**src/rtl/conversor_bin_bcd.sv**
```systemverilog
// Sequential binary-to-BCD converter (shift-and-add-3, one bit per clock).
// Feeds the four digit inputs of the 7-segment display controller; the
// digit outputs are held registers that only change when a conversion ends.
module conversor_bin_bcd #(
    parameter int N_BITS = 14
) (
    input  logic              i_Clk,
    input  logic              i_Rst,
    input  logic              i_Inicio,
    input  logic [N_BITS-1:0] i_Binario,
    output logic              o_Ocupado,
    output logic              o_Listo,
    output logic              o_Desborde,
    output logic [3:0]        o_Datos1,
    output logic [3:0]        o_Datos2,
    output logic [3:0]        o_Datos3,
    output logic [3:0]        o_Datos4
);

    localparam int              CNT_W    = (N_BITS > 1) ? $clog2(N_BITS) : 1;
    localparam logic [CNT_W-1:0] CNT_LAST = CNT_W'(N_BITS - 1);
    localparam logic [31:0]     MAX_DEC  = 32'd9999;

    typedef enum logic {
        REPOSO    = 1'b0,
        CONVIERTE = 1'b1
    } t_estado;

    t_estado r_Estado;
    t_estado w_EstadoSig;

    logic [N_BITS-1:0] r_Bin;
    logic [15:0]       r_Bcd;
    logic [CNT_W-1:0]  r_Cnt;
    logic              r_Ovf;
    logic              r_Listo;
    logic              r_Desborde;
    logic [3:0]        r_Datos1;
    logic [3:0]        r_Datos2;
    logic [3:0]        r_Datos3;
    logic [3:0]        r_Datos4;

    logic              w_Arranque;
    logic              w_Ultimo;
    logic              w_Excede;
    logic [N_BITS-1:0] w_BinCarga;
    logic [15:0]       w_BcdAjuste;
    logic [15:0]       w_BcdSig;
    logic [N_BITS-1:0] w_BinSig;

    // Double-dabble correction: a digit of 5 or more becomes >= 10 after the
    // shift, so adding 3 beforehand makes the carry land in the next digit.
    function automatic logic [3:0] f_Suma3(input logic [3:0] nib);
        return (nib >= 4'd5) ? (nib + 4'd3) : nib;
    endfunction

    assign w_Arranque = (r_Estado == REPOSO) && i_Inicio;
    assign w_Ultimo   = (r_Estado == CONVIERTE) && (r_Cnt == CNT_LAST);

    // Only a 14-bit input can exceed four decimal digits; clamp to 9999.
    assign w_Excede   = 32'(i_Binario) > MAX_DEC;
    assign w_BinCarga = w_Excede ? N_BITS'(MAX_DEC) : i_Binario;

    assign w_BcdAjuste = {f_Suma3(r_Bcd[15:12]), f_Suma3(r_Bcd[11:8]),
                          f_Suma3(r_Bcd[7:4]),   f_Suma3(r_Bcd[3:0])};
    assign w_BcdSig    = {w_BcdAjuste[14:0], r_Bin[N_BITS-1]};
    assign w_BinSig    = {r_Bin[N_BITS-2:0], 1'b0};

    // FSM state register
    always_ff @(posedge i_Clk or posedge i_Rst) begin
        if (i_Rst) r_Estado <= REPOSO;
        else       r_Estado <= w_EstadoSig;
    end

    // FSM next state: start only from idle, return to idle on the last shift
    always_comb begin
        w_EstadoSig = r_Estado;
        case (r_Estado)
            REPOSO:    if (i_Inicio) w_EstadoSig = CONVIERTE;
            CONVIERTE: if (w_Ultimo) w_EstadoSig = REPOSO;
            default:   w_EstadoSig = REPOSO;
        endcase
    end

    // Working registers, iteration counter and held result registers
    always_ff @(posedge i_Clk or posedge i_Rst) begin
        if (i_Rst) begin
            r_Bin      <= '0;
            r_Bcd      <= '0;
            r_Cnt      <= '0;
            r_Ovf      <= 1'b0;
            r_Listo    <= 1'b0;
            r_Desborde <= 1'b0;
            r_Datos1   <= 4'd0;
            r_Datos2   <= 4'd0;
            r_Datos3   <= 4'd0;
            r_Datos4   <= 4'd0;
        end else begin
            r_Listo <= 1'b0;
            if (w_Arranque) begin
                r_Bin <= w_BinCarga;
                r_Bcd <= '0;
                r_Cnt <= '0;
                r_Ovf <= w_Excede;
            end else if (r_Estado == CONVIERTE) begin
                r_Bin <= w_BinSig;
                r_Bcd <= w_BcdSig;
                r_Cnt <= r_Cnt + 1'b1;
                if (w_Ultimo) begin
                    r_Datos1   <= w_BcdSig[3:0];
                    r_Datos2   <= w_BcdSig[7:4];
                    r_Datos3   <= w_BcdSig[11:8];
                    r_Datos4   <= w_BcdSig[15:12];
                    r_Desborde <= r_Ovf;
                    r_Listo    <= 1'b1;
                end
            end
        end
    end

    assign o_Ocupado  = (r_Estado == CONVIERTE);
    assign o_Listo    = r_Listo;
    assign o_Desborde = r_Desborde;
    assign o_Datos1   = r_Datos1;
    assign o_Datos2   = r_Datos2;
    assign o_Datos3   = r_Datos3;
    assign o_Datos4   = r_Datos4;

endmodule

```
**config.mk**
```make
export PLATFORM = asap7
export DESIGN_NAME = conversor_bin_bcd
export DESIGN_NICKNAME = d
export VERILOG_FILES = /design/src/rtl/conversor_bin_bcd.sv
export SDC_FILE = /design/constraint.sdc
export NUM_CORES = 1
export LEC_CHECK = 0
export BUFFER_PORTS_ARGS = -buffer_cell BUFx4_ASAP7_75t_R
export CORE_MARGIN = 3
export CORE_UTILIZATION = 37
export CORNER = WC
export CTS_CLUSTER_DIAMETER = 40
export CTS_CLUSTER_SIZE = 28
export DETAILED_ROUTE_END_ITERATION = 6
export SETUP_SLACK_MARGIN = 5.0
export SYNTH_ARGS = -nofsm -noshare
export SYNTH_HDL_FRONTEND = slang
export SYNTH_SLANG_ARGS = --single-unit
```
**constraint.sdc**
```tcl
# times in ps, capacitances in fF
create_clock -name i_Clk -period 342 [get_ports i_Clk]
set_clock_uncertainty 15 [all_clocks]
set_input_delay 34.2 -clock i_Clk [delete_from_list [all_inputs] [get_ports i_Clk]]
set_output_delay 34.2 -clock i_Clk [all_outputs]
set_load 2 [all_outputs]
```
==> Word level (Yosys, flattened, before mapping) <==
Index checks and enable logic that the tools add are counted.
{ "op_classes": {"n_addsub": 5, "n_lt_le_gt_ge": 5, "n_eq_ne": 1, "n_mux": 17, "bitwise_logic": 2, "n_reduce_logical": 4} }
{ "op_table": {"columns": ["operator", "n"], "rows": [
  ["$mux W14", 3],
  ["$mux W16", 2],
  ["$mux W4", 5],
  ["$ge A4 B3 Y1 const B", 4],
  ["$gt A14 B14 Y1 const B", 1],
  ["$add A4 B2 Y4 const B", 3],
  ["$mux W1", 5],
  ["$add A4 B1 Y4 const B", 1],
  ["$eq A4 B4 Y1 const B", 1],
  ["$add A3 B2 Y3 const B", 1],
  ["$mux W3", 1],
  ["$reduce_and A3 Y1", 1],
  ["$logic_and A1 B1 Y1", 2],
  ["$not A1 Y1", 2],
  ["$pmux W1 S2", 1],
  ["$reduce_bool A2 Y1", 1]
]} }
{ "word_totals": {"register_bits": 54, "out_inout_bits": 19, "word_cells": 45} }

==> Logic depth before layout (Yosys ltp) <==
Gate-level depths: netlist of the first run.
{ "logic_depth": {"ltp_word": 5, "depth_mapped": 7, "mapped_depth_nobuf": 4} }

==> Worst setup path before layout of the first run <==
OpenSTA, ideal clock, no wires.
{ "synth_timing": {"path_type": "register to register", "from": "register r_Cnt[0]", "to": "register r_Datos1[0] (netlist: o_Datos1[0])", "setup_time_ps": 37.6, "arrival_ps": 330.5, "required_ps": 289.4, "path_slack_ps": -41.0, "stages_incl_launch_ff": 6, "period_less_slack_ps": 383.0, "path_cell_list": "DFFASRHQNx1 > OR4x1 > BUFx6f > BUFx2 > OA21x2 > AOI21x1"} }
{ "synth_between": {"elab_chain_cells": 3} }
{ "synth_lines": {"columns": ["element", "line_no", "text"], "rows": [
  ["start: declaration", "34", "logic [CNT_W-1:0] r_Cnt;"],
  ["start signal: assignment", "108", "r_Cnt <= r_Cnt + 1'b1;"],
  ["$eq A4 B4 Y1", "58", "assign w_Ultimo = (r_Estado == CONVIERTE) && (r_Cnt == CNT_LAST);"],
  ["$logic_and A1 B1 Y1", "58", null],
  ["$reduce_and A3 Y1 (no line)", null, null],
  ["end signal: assignment", "110", "r_Datos1 <= w_BcdSig[3:0];"],
  ["end: declaration", "38", "logic [3:0] r_Datos1;"]
]} }
Every way passes these cells.
A chain may end at the register's enable or synchronous reset.

==> Worst setup path after layout of the first run <==
{ "layout_timing": {"from": "register r_Estado (netlist: o_Ocupado)", "to": "register r_Datos3[2] (netlist: o_Datos3[2])"} }
{ "layout_between": {"elab_chain_cells": 4, "elab_cells_between_ends": 5} }
{ "layout_lines": {"columns": ["element", "line_no", "text"], "rows": [
  ["start: declaration", "29", "t_estado r_Estado;"],
  ["start signal: assignment", "72", "else r_Estado <= w_EstadoSig;"],
  ["$not A1 Y1", null, null],
  ["$logic_and A1 B1 Y1", "57", "assign w_Arranque = (r_Estado == REPOSO) && i_Inicio;"],
  ["$not A1 Y1 (no line)", null, null],
  ["$reduce_and A3 Y1 (no line) (*)", null, null],
  ["end signal: assignment", "112", "r_Datos3 <= w_BcdSig[11:8];"],
  ["end: declaration", "40", "logic [3:0] r_Datos3;"]
]} }
Mark *: on every way between the ends. The rest lies on a longest branch, timed or not.

==> results of run 1 <==
-- flip-flops by register name, indices dropped and copies added (netlist names) --
name	flops
o_Datos1	4
o_Desborde	1
r_Bin	14
o_Listo	1
o_Datos2	4
r_Ovf	1
r_Cnt	4
o_Ocupado	1
o_Datos4	4
o_Datos3	4
r_Bcd	16
-- power by group --
part           internal, mW  total [mW]  switching, mW
Clock                0.0410      0.0878         0.0468
Combinational         0.294       0.530          0.235
Sequential            0.250       0.313         0.0622
Total                 0.585       0.930          0.344
-- metrics by stage --
step | hold slack, ps | power [mW] | cell area [sq um]
2_1_floorplan | 35.2 | 0.702 | 47.5
3_3_place_gp | 70.3 | 0.807 | 54.2
3_5_place_dp | 72.3 | 0.811 | 54.2
4_1_cts | 0.0475 | 0.928 | 57.9
5_1_grt | 0.569 | 0.971 | 58.6
6_report | 2.91 | 0.930 | 58.6
-- worst paths after layout --
path / slack, ps / depth (start not counted) / to / from
min: 3 / 4 / r_Bin[8]$_DFFE_PP0P_ / i_Binario[8]
max: -20 / 5 / o_Datos3[2]$_DFFE_PP0P_ / o_Ocupado$_DFF_PP0_
min reg2reg: 70 / 1 / r_Bin[13]$_DFFE_PP0P_ / r_Bin[12]$_DFFE_PP0P_
max in group asynchronous: 237 / 4 / o_Datos1[1]$_DFFE_PP0P_ / i_Rst
max reg2reg: -20 / 5 / o_Datos3[2]$_DFFE_PP0P_ / o_Ocupado$_DFF_PP0_
min in group asynchronous: 22 / 4 / r_Bin[5]$_DFFE_PP0P_ / i_Rst
-- cell usage in the layout (no fill, tap or decap), drive strengths merged --
master,count
DFFASRHQN,54
OA21,15
AND2,8
TIEHI,54
NOR3,1
AOI21,7
AO221,4
OAI21,25
XOR2,1
OR3,3
OA31,23
NOR2,17
AO32,1
XNOR2,4
OAI22,6
OR2,2
NAND2,15
AND3,16
BUF,101
AO21,18
INV,40
OA211,8
AND4,1
AOI221,1
OR4,2
-- per-layer routing --
| metal | share of wire [%] | wire length, um |
|---|---|---|
| M7 | 0 | 0 |
| M6 | 0 | 0 |
| M5 | 3.2 | 30 |
| M4 | 11 | 100 |
| M3 | 46 | 429 |
| M2 | 40 | 369 |
-- kinds of logic after synthesis --
logic type | share of synthesized area, %
compound gates | 32.3
xor+xnor | 1.78
buf+inv | 7.68
flops | 45.3
other cells | 0.0968
simple gates | 12.8
-- cell type report --
cell class,count,area share [%]
inverters,39,3.16
repair buffers,94,15.9
multi-input cells,178,36.3
flip-flops and latches,54,34.9
clock inverters,1,0.124
clock buffers,7,1.57
well taps,80,3.98
tie cells,54,4.03
-- worst max-delay path, stage by stage, from the launching register on --
cell	delay [ps]
DFFASRHQNx1	100
BUFx3	37
OR4x1	73
BUFx6f	45
OAI21x1	18
OA31x2	45
-- repair_timing --
item / in CTS / in global routing
hold endpoints to repair: 17 / 6
gates cloned: 2 / 1
setup endpoints to repair: 26 / 53
hold buffers: 16 / 2
pin swaps: 2 / 1
setup buffers: 9 / 3
gates resized for setup: 19 / 12
==> qor.csv, run 1 <==
metric;value;unit
Seq/Total Area, Yosys;45.3;%
HP Class;primary input to register;
total track usage;3.90;%
fin nets;443;
final hold vios;0;
ANT nets after route;0;
clock period minus worst slack;362;ps
Power Dens Cells;15900;nW/um^2
Port-buffer cells;35;
CTS sink cnt;54;
drt first pass iters;4;
Detail Placement HPWL;660;um
M4 usage;1.93;%
pre-CTS setup slack;-1.08;ps
number of H-tree levels;2;
die footprint;291;sq um
antenna cells;0;
multi-input logic area;21.3;sq um
Avg WL per Cell;1.83;um
peak supply drop;6810;uV
number of global-route vias before repair;2946;
GP Congestion;0.509;
Finished Core Util;49.3;%
largest net degree at the start of global routing;55;
post-route setup slack;-20.4;ps
via count;3106;
Max Fanout on Critical Path;9;
critical path startpoint category;register;
Clk pin slew, worst setup/hold paths;47;ps
Mapped Cells;290;
initial DRC count;88;
DRC;0;
Leak Pwr;579;nW
Vias/cell;6.13;
layout cell share with drive strength beyond 1;38.9;%
maxcap violations;0;
first-pass GRT wire length;1.49;mm
CTS tree;built;
Crit path required time;387;ps
failing checks;negative setup slack;
Worst Path Arrival;407;ps
Most Used Layer, Global Route;M2;
Filler cells;599;
Synth top cells by count;DFFASRHQNx1 (54), INVx1 (38), OAI21x1 (25);
die height;17.0;um
area delta synth->final;29.8;%
root buffer cell;BUFx4;
Post-Syn Area;45.2;sq um
Worst-Skew Late Latency;86;ps
CTS Buffer Depth;2;
count leader, synth;DFFASRHQNx1;
relative slew slack;51.0;%
top post-synthesis cells by area;DFFASRHQNx1 (45%), OA31x2 (11%), OAI21x1 (6.5%), INVx1 (3.7%), AO21x1 (3.5%);
Seq cells post-synth;54;
RSZ-0062 raised after global routing;yes;
Synth cell types;28;
crit share post-route;106;%
Syn Area/Cell;0.156;sq um
M3 Usage GRT;7.39;%
Post-synth ARST share;100;%
Synth area leader;DFFASRHQNx1;
Ports;36;
Yosys warnings;1;
Initial Utilization;38.0;%
Top FF cell, synth;DFFASRHQNx1;
GR Layer Usage M2;8.54;%
Worst-Margin Slew;157;ps
grt ovf;0;
CP Capture Type;register;
final cell count without fillers;507;
placed insts;467;
Max Slew Vio Count;0;
final setup violation count;17;
Core ar.;119;sq um
CTS Buf Count;5;
crit path kind;register to register;
share of the synthesized area in the top cell type;45.3;%
register area;20.5;sq um
Die W;17.0;um
status;complete, but fails checks;
Max Clock Freq;2760;MHz
Post-Route WL;929;um
Site Rows;40;
Fin Setup TNS;-306;ps
(Power assumes the default switching activity.)
==> inputs of run 2 (changes only) <==
--- a/config.mk
+++ b/config.mk
@@ -7,7 +7,7 @@
 export LEC_CHECK = 0
 export BUFFER_PORTS_ARGS = -buffer_cell BUFx4_ASAP7_75t_R
 export CORE_MARGIN = 3
-export CORE_UTILIZATION = 37
+export CORE_UTILIZATION = 40
 export CORNER = WC
 export CTS_CLUSTER_DIAMETER = 40
 export CTS_CLUSTER_SIZE = 28
==> run 2 against run 1 <==
Compared with the run above: the flow still finishes with violations (negative setup slack); non-clock buffer count up 9; count of clock-buffer cells in the layout stayed put; first-iteration DRC count fell by 14%; cell count is 0.99% higher; die area decreased by 4.9%; sequential power about the same; sequential cell count unchanged; utilization up 4.8 points; fmax down 11%; clock power is 12% lower; total power down 1.5%; critical path depth is 1 higher.
==> qor.csv, run 2 (synthesized netlist as in run 1, its figures left out) <==
metric;value;unit;change
status;complete, but fails checks;;unchanged
failing checks;negative setup slack;;unchanged
crit share post-route;119;%;was 106%
die footprint;276;sq um;was 291 sq um
top flop regs;r_Bcd x16, r_Bin x14;;unchanged
layout cell share with drive strength beyond 1;40.1;%;was 38.9%
most frequent cells in the layout;BUFx2 (54), DFFASRHQNx1 (54), TIEHIx1 (54);;was DFFASRHQNx1 (54), TIEHIx1 (54), BUFx4 (39)
Max Slew Vio Count;0;;unchanged
total track usage;4.06;%;was 3.90%
Detail Placement HPWL;674;um;was 660 um
Worst R2R Path Depth;6;;was 5
ANT nets after route;0;;unchanged
hold_ws;13.8;ps;was 2.91 ps
Avg WL per Cell;1.80;um;was 1.83 um
Die W;16.6;um;was 17.0 um
Fin Setup TNS;-1236;ps;was -306 ps
number of global-route vias before repair;2993;;was 2946
HP Class;primary input to async pin;;was primary input to register
Vias/cell;6.14;;was 6.13
Power Dens Cells;15600;nW/um^2;was 15900 nW/um^2
Filler cells;574;;was 599
Reg-to-Reg Start;o_Ocupado$_DFF_PP0_;;unchanged
largest net degree at the start of global routing;20;;was 55
GP Congestion;0.529;;was 0.509
maxcap violations;0;;unchanged
critical path startpoint category;register;;unchanged
drt first pass iters;4;;unchanged
r2r setup slk;-66;ps;was -20 ps
initial DRC count;76;;was 88
root buffer cell;BUFx2;;was BUFx4
Initial Utilization;41.6;%;was 38.0%
die height;16.6;um;was 17.0 um
antenna cells;0;;unchanged
peak supply drop;5820;uV;was 6810 uV
DRC;0;;unchanged
CTS sink cnt;54;;unchanged
post-route cell area;58.7;sq um;was 58.6 sq um
Port-buffer cells;35;;unchanged
CTS Buf Count;5;;unchanged
Crit path required time;389;ps;was 387 ps
via count;3144;;was 3106
Site Rows;38;;was 40
placed insts;465;;was 467
CTS tree;built;;unchanged
clock period minus worst slack;408;ps;was 362 ps
Largest Register;r_Bcd;;unchanged
Leak Pwr;571;nW;was 579 nW
first-pass GRT wire length;1.51;mm;was 1.49 mm
RSZ-0062 raised after global routing;yes;;unchanged
final hold vios;0;;unchanged
number of H-tree levels;2;;unchanged
Max Fanout on Critical Path;9;;unchanged
area delta synth->final;29.9;%;was 29.8%
CP Capture Type;register;;unchanged
Max Clock Freq;2450;MHz;was 2760 MHz
relative slew slack;54.7;%;was 51.0%
post-route setup slack;-65.5;ps;was -20.4 ps
Worst-Margin Slew;145;ps;was 157 ps
CTS Buffer Depth;2;;unchanged
Worst-Skew Late Latency;90;ps;was 86 ps
Worst Path Arrival;454;ps;was 407 ps
fin nets;452;;was 443
final cell count without fillers;512;;was 507
grt ovf;0;;unchanged
Clk pin slew, worst setup/hold paths;76;ps;was 47 ps
Finished Core Util;54.0;%;was 49.3%
crit path launch;o_Ocupado$_DFF_PP0_;;unchanged
Ports;36;;unchanged
crit path kind;register to register;;unchanged
Post-Route WL;924;um;was 929 um
number of flip-flops in the largest register;16;;unchanged
R2R Path End;o_Datos2[2]$_DFFE_PP0P_;;was o_Datos3[2]$_DFFE_PP0P_
Core ar.;109;sq um;was 119 sq um
placed cell areas;54.3;sq um;was 54.2 sq um
final setup violation count;36;;was 17
run 2: per-stage QoR:
stage / worst slack, ps / power [mW]
6_report: -65.5 / 0.916
5_1_grt: -76.1 / 0.959
4_1_cts: -63.5 / 0.918
3_5_place_dp: -2.43 / 0.811
3_3_place_gp: 0.198 / 0.808
2_1_floorplan: -37.1 / 0.702
run 2: how the worst max path moves through the flow:
stage / endpoint / slack, ps
after global placement: r_Bcd[14]$_DFFE_PP0P_ / 0.2
after floorplan: o_Datos3[3]$_DFFE_PP0P_ / -37
after global routing: o_Ocupado / -76
after CTS: o_Datos3[2]$_DFFE_PP0P_ / -63
after detailed placement: r_Bcd[12]$_DFFE_PP0P_ / -2
final: o_Datos2[2]$_DFFE_PP0P_ / -66
run 2: final cells by class:
cell class | instances | area (sq um) | share of cell area [%]
clock buffer | 7 | 0.773 | 1.32
clock inverter | 1 | 0.0729 | 0.124
inverter | 39 | 1.84 | 3.13
multi-input combinational | 178 | 21.3 | 36.3
sequential | 54 | 20.5 | 34.9
tap | 76 | 2.22 | 3.78
tie | 54 | 2.36 | 4.03
timing repair buffer | 103 | 9.67 | 16.5
run 2: report_power, final:
part           switching, mW  internal, mW
Combinational          0.236         0.290
Sequential            0.0619         0.250
Clock                 0.0450        0.0322
run 2: routing by layer:
layer	GRT usage (%)	share of wire (%)	vias up	wire length, um
M7	0	0	-	0
M6	0	0	0	0
M5	1.16	3.2	0	30
M4	1.76	9.3	22	86
M3	7.83	47	137	431
M2	9.02	41	1755	375
M1	-	-	1230	-
run 2: what timing repair did:
item,in CTS,in global routing
setup buffers,4,3
gates resized for setup,15,2
endpoints found under the hold margin,31,0
hold buffers,30,0
endpoints found under the setup margin,42,34
cloned,1,1
pin swaps,1,2
run 2: critical path: stages (launching register included):
cell and delay, ps:
DFFASRHQNx1 109, BUFx3 37, BUFx3 26, OR4x1 75, BUFx6f 47, OAI21x1 21, OA31x2 45
==> inputs of run 3 (changes only) <==
--- a/config.mk
+++ b/config.mk
@@ -6,12 +6,14 @@
 export NUM_CORES = 1
 export LEC_CHECK = 0
 export BUFFER_PORTS_ARGS = -buffer_cell BUFx4_ASAP7_75t_R
+export CORE_ASPECT_RATIO = 1.2
 export CORE_MARGIN = 3
 export CORE_UTILIZATION = 40
 export CORNER = WC
 export CTS_CLUSTER_DIAMETER = 40
 export CTS_CLUSTER_SIZE = 28
 export DETAILED_ROUTE_END_ITERATION = 6
+export REMOVE_ABC_BUFFERS = 1
 export SETUP_SLACK_MARGIN = 5.0
 export SYNTH_ARGS = -nofsm -noshare
 export SYNTH_HDL_FRONTEND = slang
==> run 3 against run 2 <==
Compared with the run above: the flow still finishes with violations (negative setup slack); global-route usage grew 0.066 points; largest cell class unchanged; design area down 0.37%; critical endpoint is now o_Datos3[1]$_DFFE_PP0P_; fmax grew 11%; sequential share of layout area grew 0.13 points.
==> qor.csv, run 3 (synthesized netlist as in run 1, its figures left out) <==
metric;value;unit;change
die footprint;277;sq um;was 276 sq um
Core ar.;110;sq um;was 109 sq um
crit share post-route;108;%;was 119%
critical path startpoint category;register;;unchanged
multi-input logic area;21.3;sq um;unchanged
Post-Route WL;925;um;was 924 um
clock period minus worst slack;369;ps;was 408 ps
Initial Utilization;41.2;%;was 41.6%
RSZ-0062 raised after global routing;yes;;unchanged
R2R Path End;o_Datos3[1]$_DFFE_PP0P_;;was o_Datos2[2]$_DFFE_PP0P_
crit path kind;register to register;;unchanged
CTS sink cnt;54;;unchanged
Clk pin slew, worst setup/hold paths;47;ps;was 76 ps
register area;20.5;sq um;unchanged
Max Slew Vio Count;0;;unchanged
failing checks;negative setup slack;;unchanged
root buffer cell;BUFx4;;was BUFx2
most frequent cells in the layout;DFFASRHQNx1 (54), TIEHIx1 (54), BUFx4 (39);;was BUFx2 (54), DFFASRHQNx1 (54), TIEHIx1 (54)
DRC;0;;unchanged
top flop regs;r_Bcd x16, r_Bin x14;;unchanged
peak supply drop;5680;uV;was 5820 uV
via count;3137;;was 3144
Max Fanout on Critical Path;12;;was 9
Leak Pwr;567;nW;was 571 nW
Worst Path Arrival;413;ps;was 454 ps
Filler cells;585;;was 574
Reg-to-Reg Start;o_Ocupado$_DFF_PP0_;;unchanged
area delta synth->final;29.4;%;was 29.9%
r2r setup slk;-27;ps;was -66 ps
number of H-tree levels;2;;unchanged
total track usage;4.13;%;was 4.06%
WHS Endpoint;r_Bin[8]$_DFFE_PP0P_;;
Ports;36;;unchanged
Detail Placement HPWL;686;um;was 674 um
drt first pass iters;4;;unchanged
Die W;15.7;um;was 16.6 um
CTS Buf Count;5;;unchanged
ANT nets after route;0;;unchanged
Design Power;0.929;mW;was 0.916 mW
HP Class;primary input to register;;was primary input to async pin
status;complete, but fails checks;;unchanged
hold path cells;4;;
number of global-route vias before repair;2928;;was 2993
Vias/cell;6.13;;was 6.14
first-pass GRT wire length;1.50;mm;was 1.51 mm
number of flip-flops in the largest register;16;;unchanged
Max Clock Freq;2710;MHz;was 2450 MHz
Worst R2R Path Depth;5;;was 6
fin nets;444;;was 452
Crit path required time;387;ps;was 389 ps
CTS tree;built;;unchanged
maxcap violations;0;;unchanged
CP Capture Type;register;;unchanged
die height;17.6;um;was 16.6 um
relative slew slack;43.3;%;was 54.7%
Worst-Skew Late Latency;88;ps;was 90 ps
Worst-Margin Slew;181;ps;was 145 ps
post-route setup slack;-26.5;ps;was -65.5 ps
final hold vios;0;;unchanged
CTS Buffer Depth;2;;unchanged
Avg WL per Cell;1.81;um;was 1.80 um
initial DRC count;42;;was 76
grt ovf;0;;unchanged
final setup violation count;19;;was 36
GP Congestion;0.540;;was 0.529
Largest Register;r_Bcd;;unchanged
antenna cells;0;;unchanged
largest net degree at the start of global routing;55;;was 20
HP Start;i_Binario[8];;
hold_ws;3.89;ps;was 13.8 ps
Finished Core Util;53.3;%;was 54.0%
Port-buffer cells;35;;unchanged
Power Dens Cells;15900;nW/um^2;was 15600 nW/um^2
layout cell share with drive strength beyond 1;39.0;%;was 40.1%
Site Rows;42;;was 38
[run 3: power by group]
| group | internal, mW | switching, mW |
|---|---|---|
| combinational | 0.291 | 0.237 |
| clock | 0.0410 | 0.0474 |
| sequential | 0.250 | 0.0616 |
[run 3: area by class of cell]
class                   count  area share, %
clock buffers               7           1.57
tie cells                  54           4.04
well taps                  84           4.19
clock inverters             1          0.125
multi-input cells         178           36.4
repair buffers             95           15.5
flip-flops and latches     54           35.0
inverters                  39           3.17
[run 3: through the flow]
step                      worst slack [ps]  instances  instance area [sq um]  TNS, ps
after detailed placement              2.65        481                   55.0        0
after global routing                 -32.7        512                   58.5     -500
after global placement               0.765        481                   55.0        0
after CTS                            -31.6        509                   58.0     -496
final                                -26.5        512                   58.5     -368
after floorplan                       -343        325                   45.8   -15494
[run 3: critical path, cell delays in order, from the launching register on]
cell         delay (ps)
DFFASRHQNx1         106
BUFx3                37
OR4x1                71
BUFx6f               45
OAI21x1              21
OA31x2               46
[run 3: worst max path at each step]
| stage | from | end | slack (ps) | cells after the start |
|---|---|---|---|---|
| detailed placement | o_Ocupado$_DFF_PP0_ | r_Bcd[3]$_DFFE_PP0P_ | 3 | 5 |
| floorplan | o_Ocupado$_DFF_PP0_ | r_Bin[1]$_DFFE_PP0P_ | -343 | 3 |
| global placement | o_Ocupado$_DFF_PP0_ | r_Bcd[3]$_DFFE_PP0P_ | 0.8 | 5 |
| global route | o_Ocupado$_DFF_PP0_ | o_Datos1[2]$_DFFE_PP0P_ | -33 | 5 |
| CTS | o_Ocupado$_DFF_PP0_ | o_Datos4[2]$_DFFE_PP0P_ | -32 | 5 |
| finish | o_Ocupado$_DFF_PP0_ | o_Datos3[1]$_DFFE_PP0P_ | -27 | 5 |
[run 3: per-layer routing]
| metal | global-route usage, % | wire [um] | share of wire, % |
|---|---|---|---|
| M2 | 8.76 | 360 | 39 |
| M3 | 8.29 | 456 | 49 |
| M4 | 2.13 | 93 | 10 |
| M5 | 0.842 | 15 | 1.6 |
| M6 | 0 | 0 | 0 |
| M7 | 0 | 0 | 0 |
[run 3: repair_timing]
item / CTS / global route
endpoints found under the hold margin: 26 / 0
gates cloned: 0 / 0
setup buffers: 3 / 4
hold buffers: 17 / 0
gates resized for setup: 20 / 9
pin swaps: 0 / 1
endpoints found under the setup margin: 24 / 41
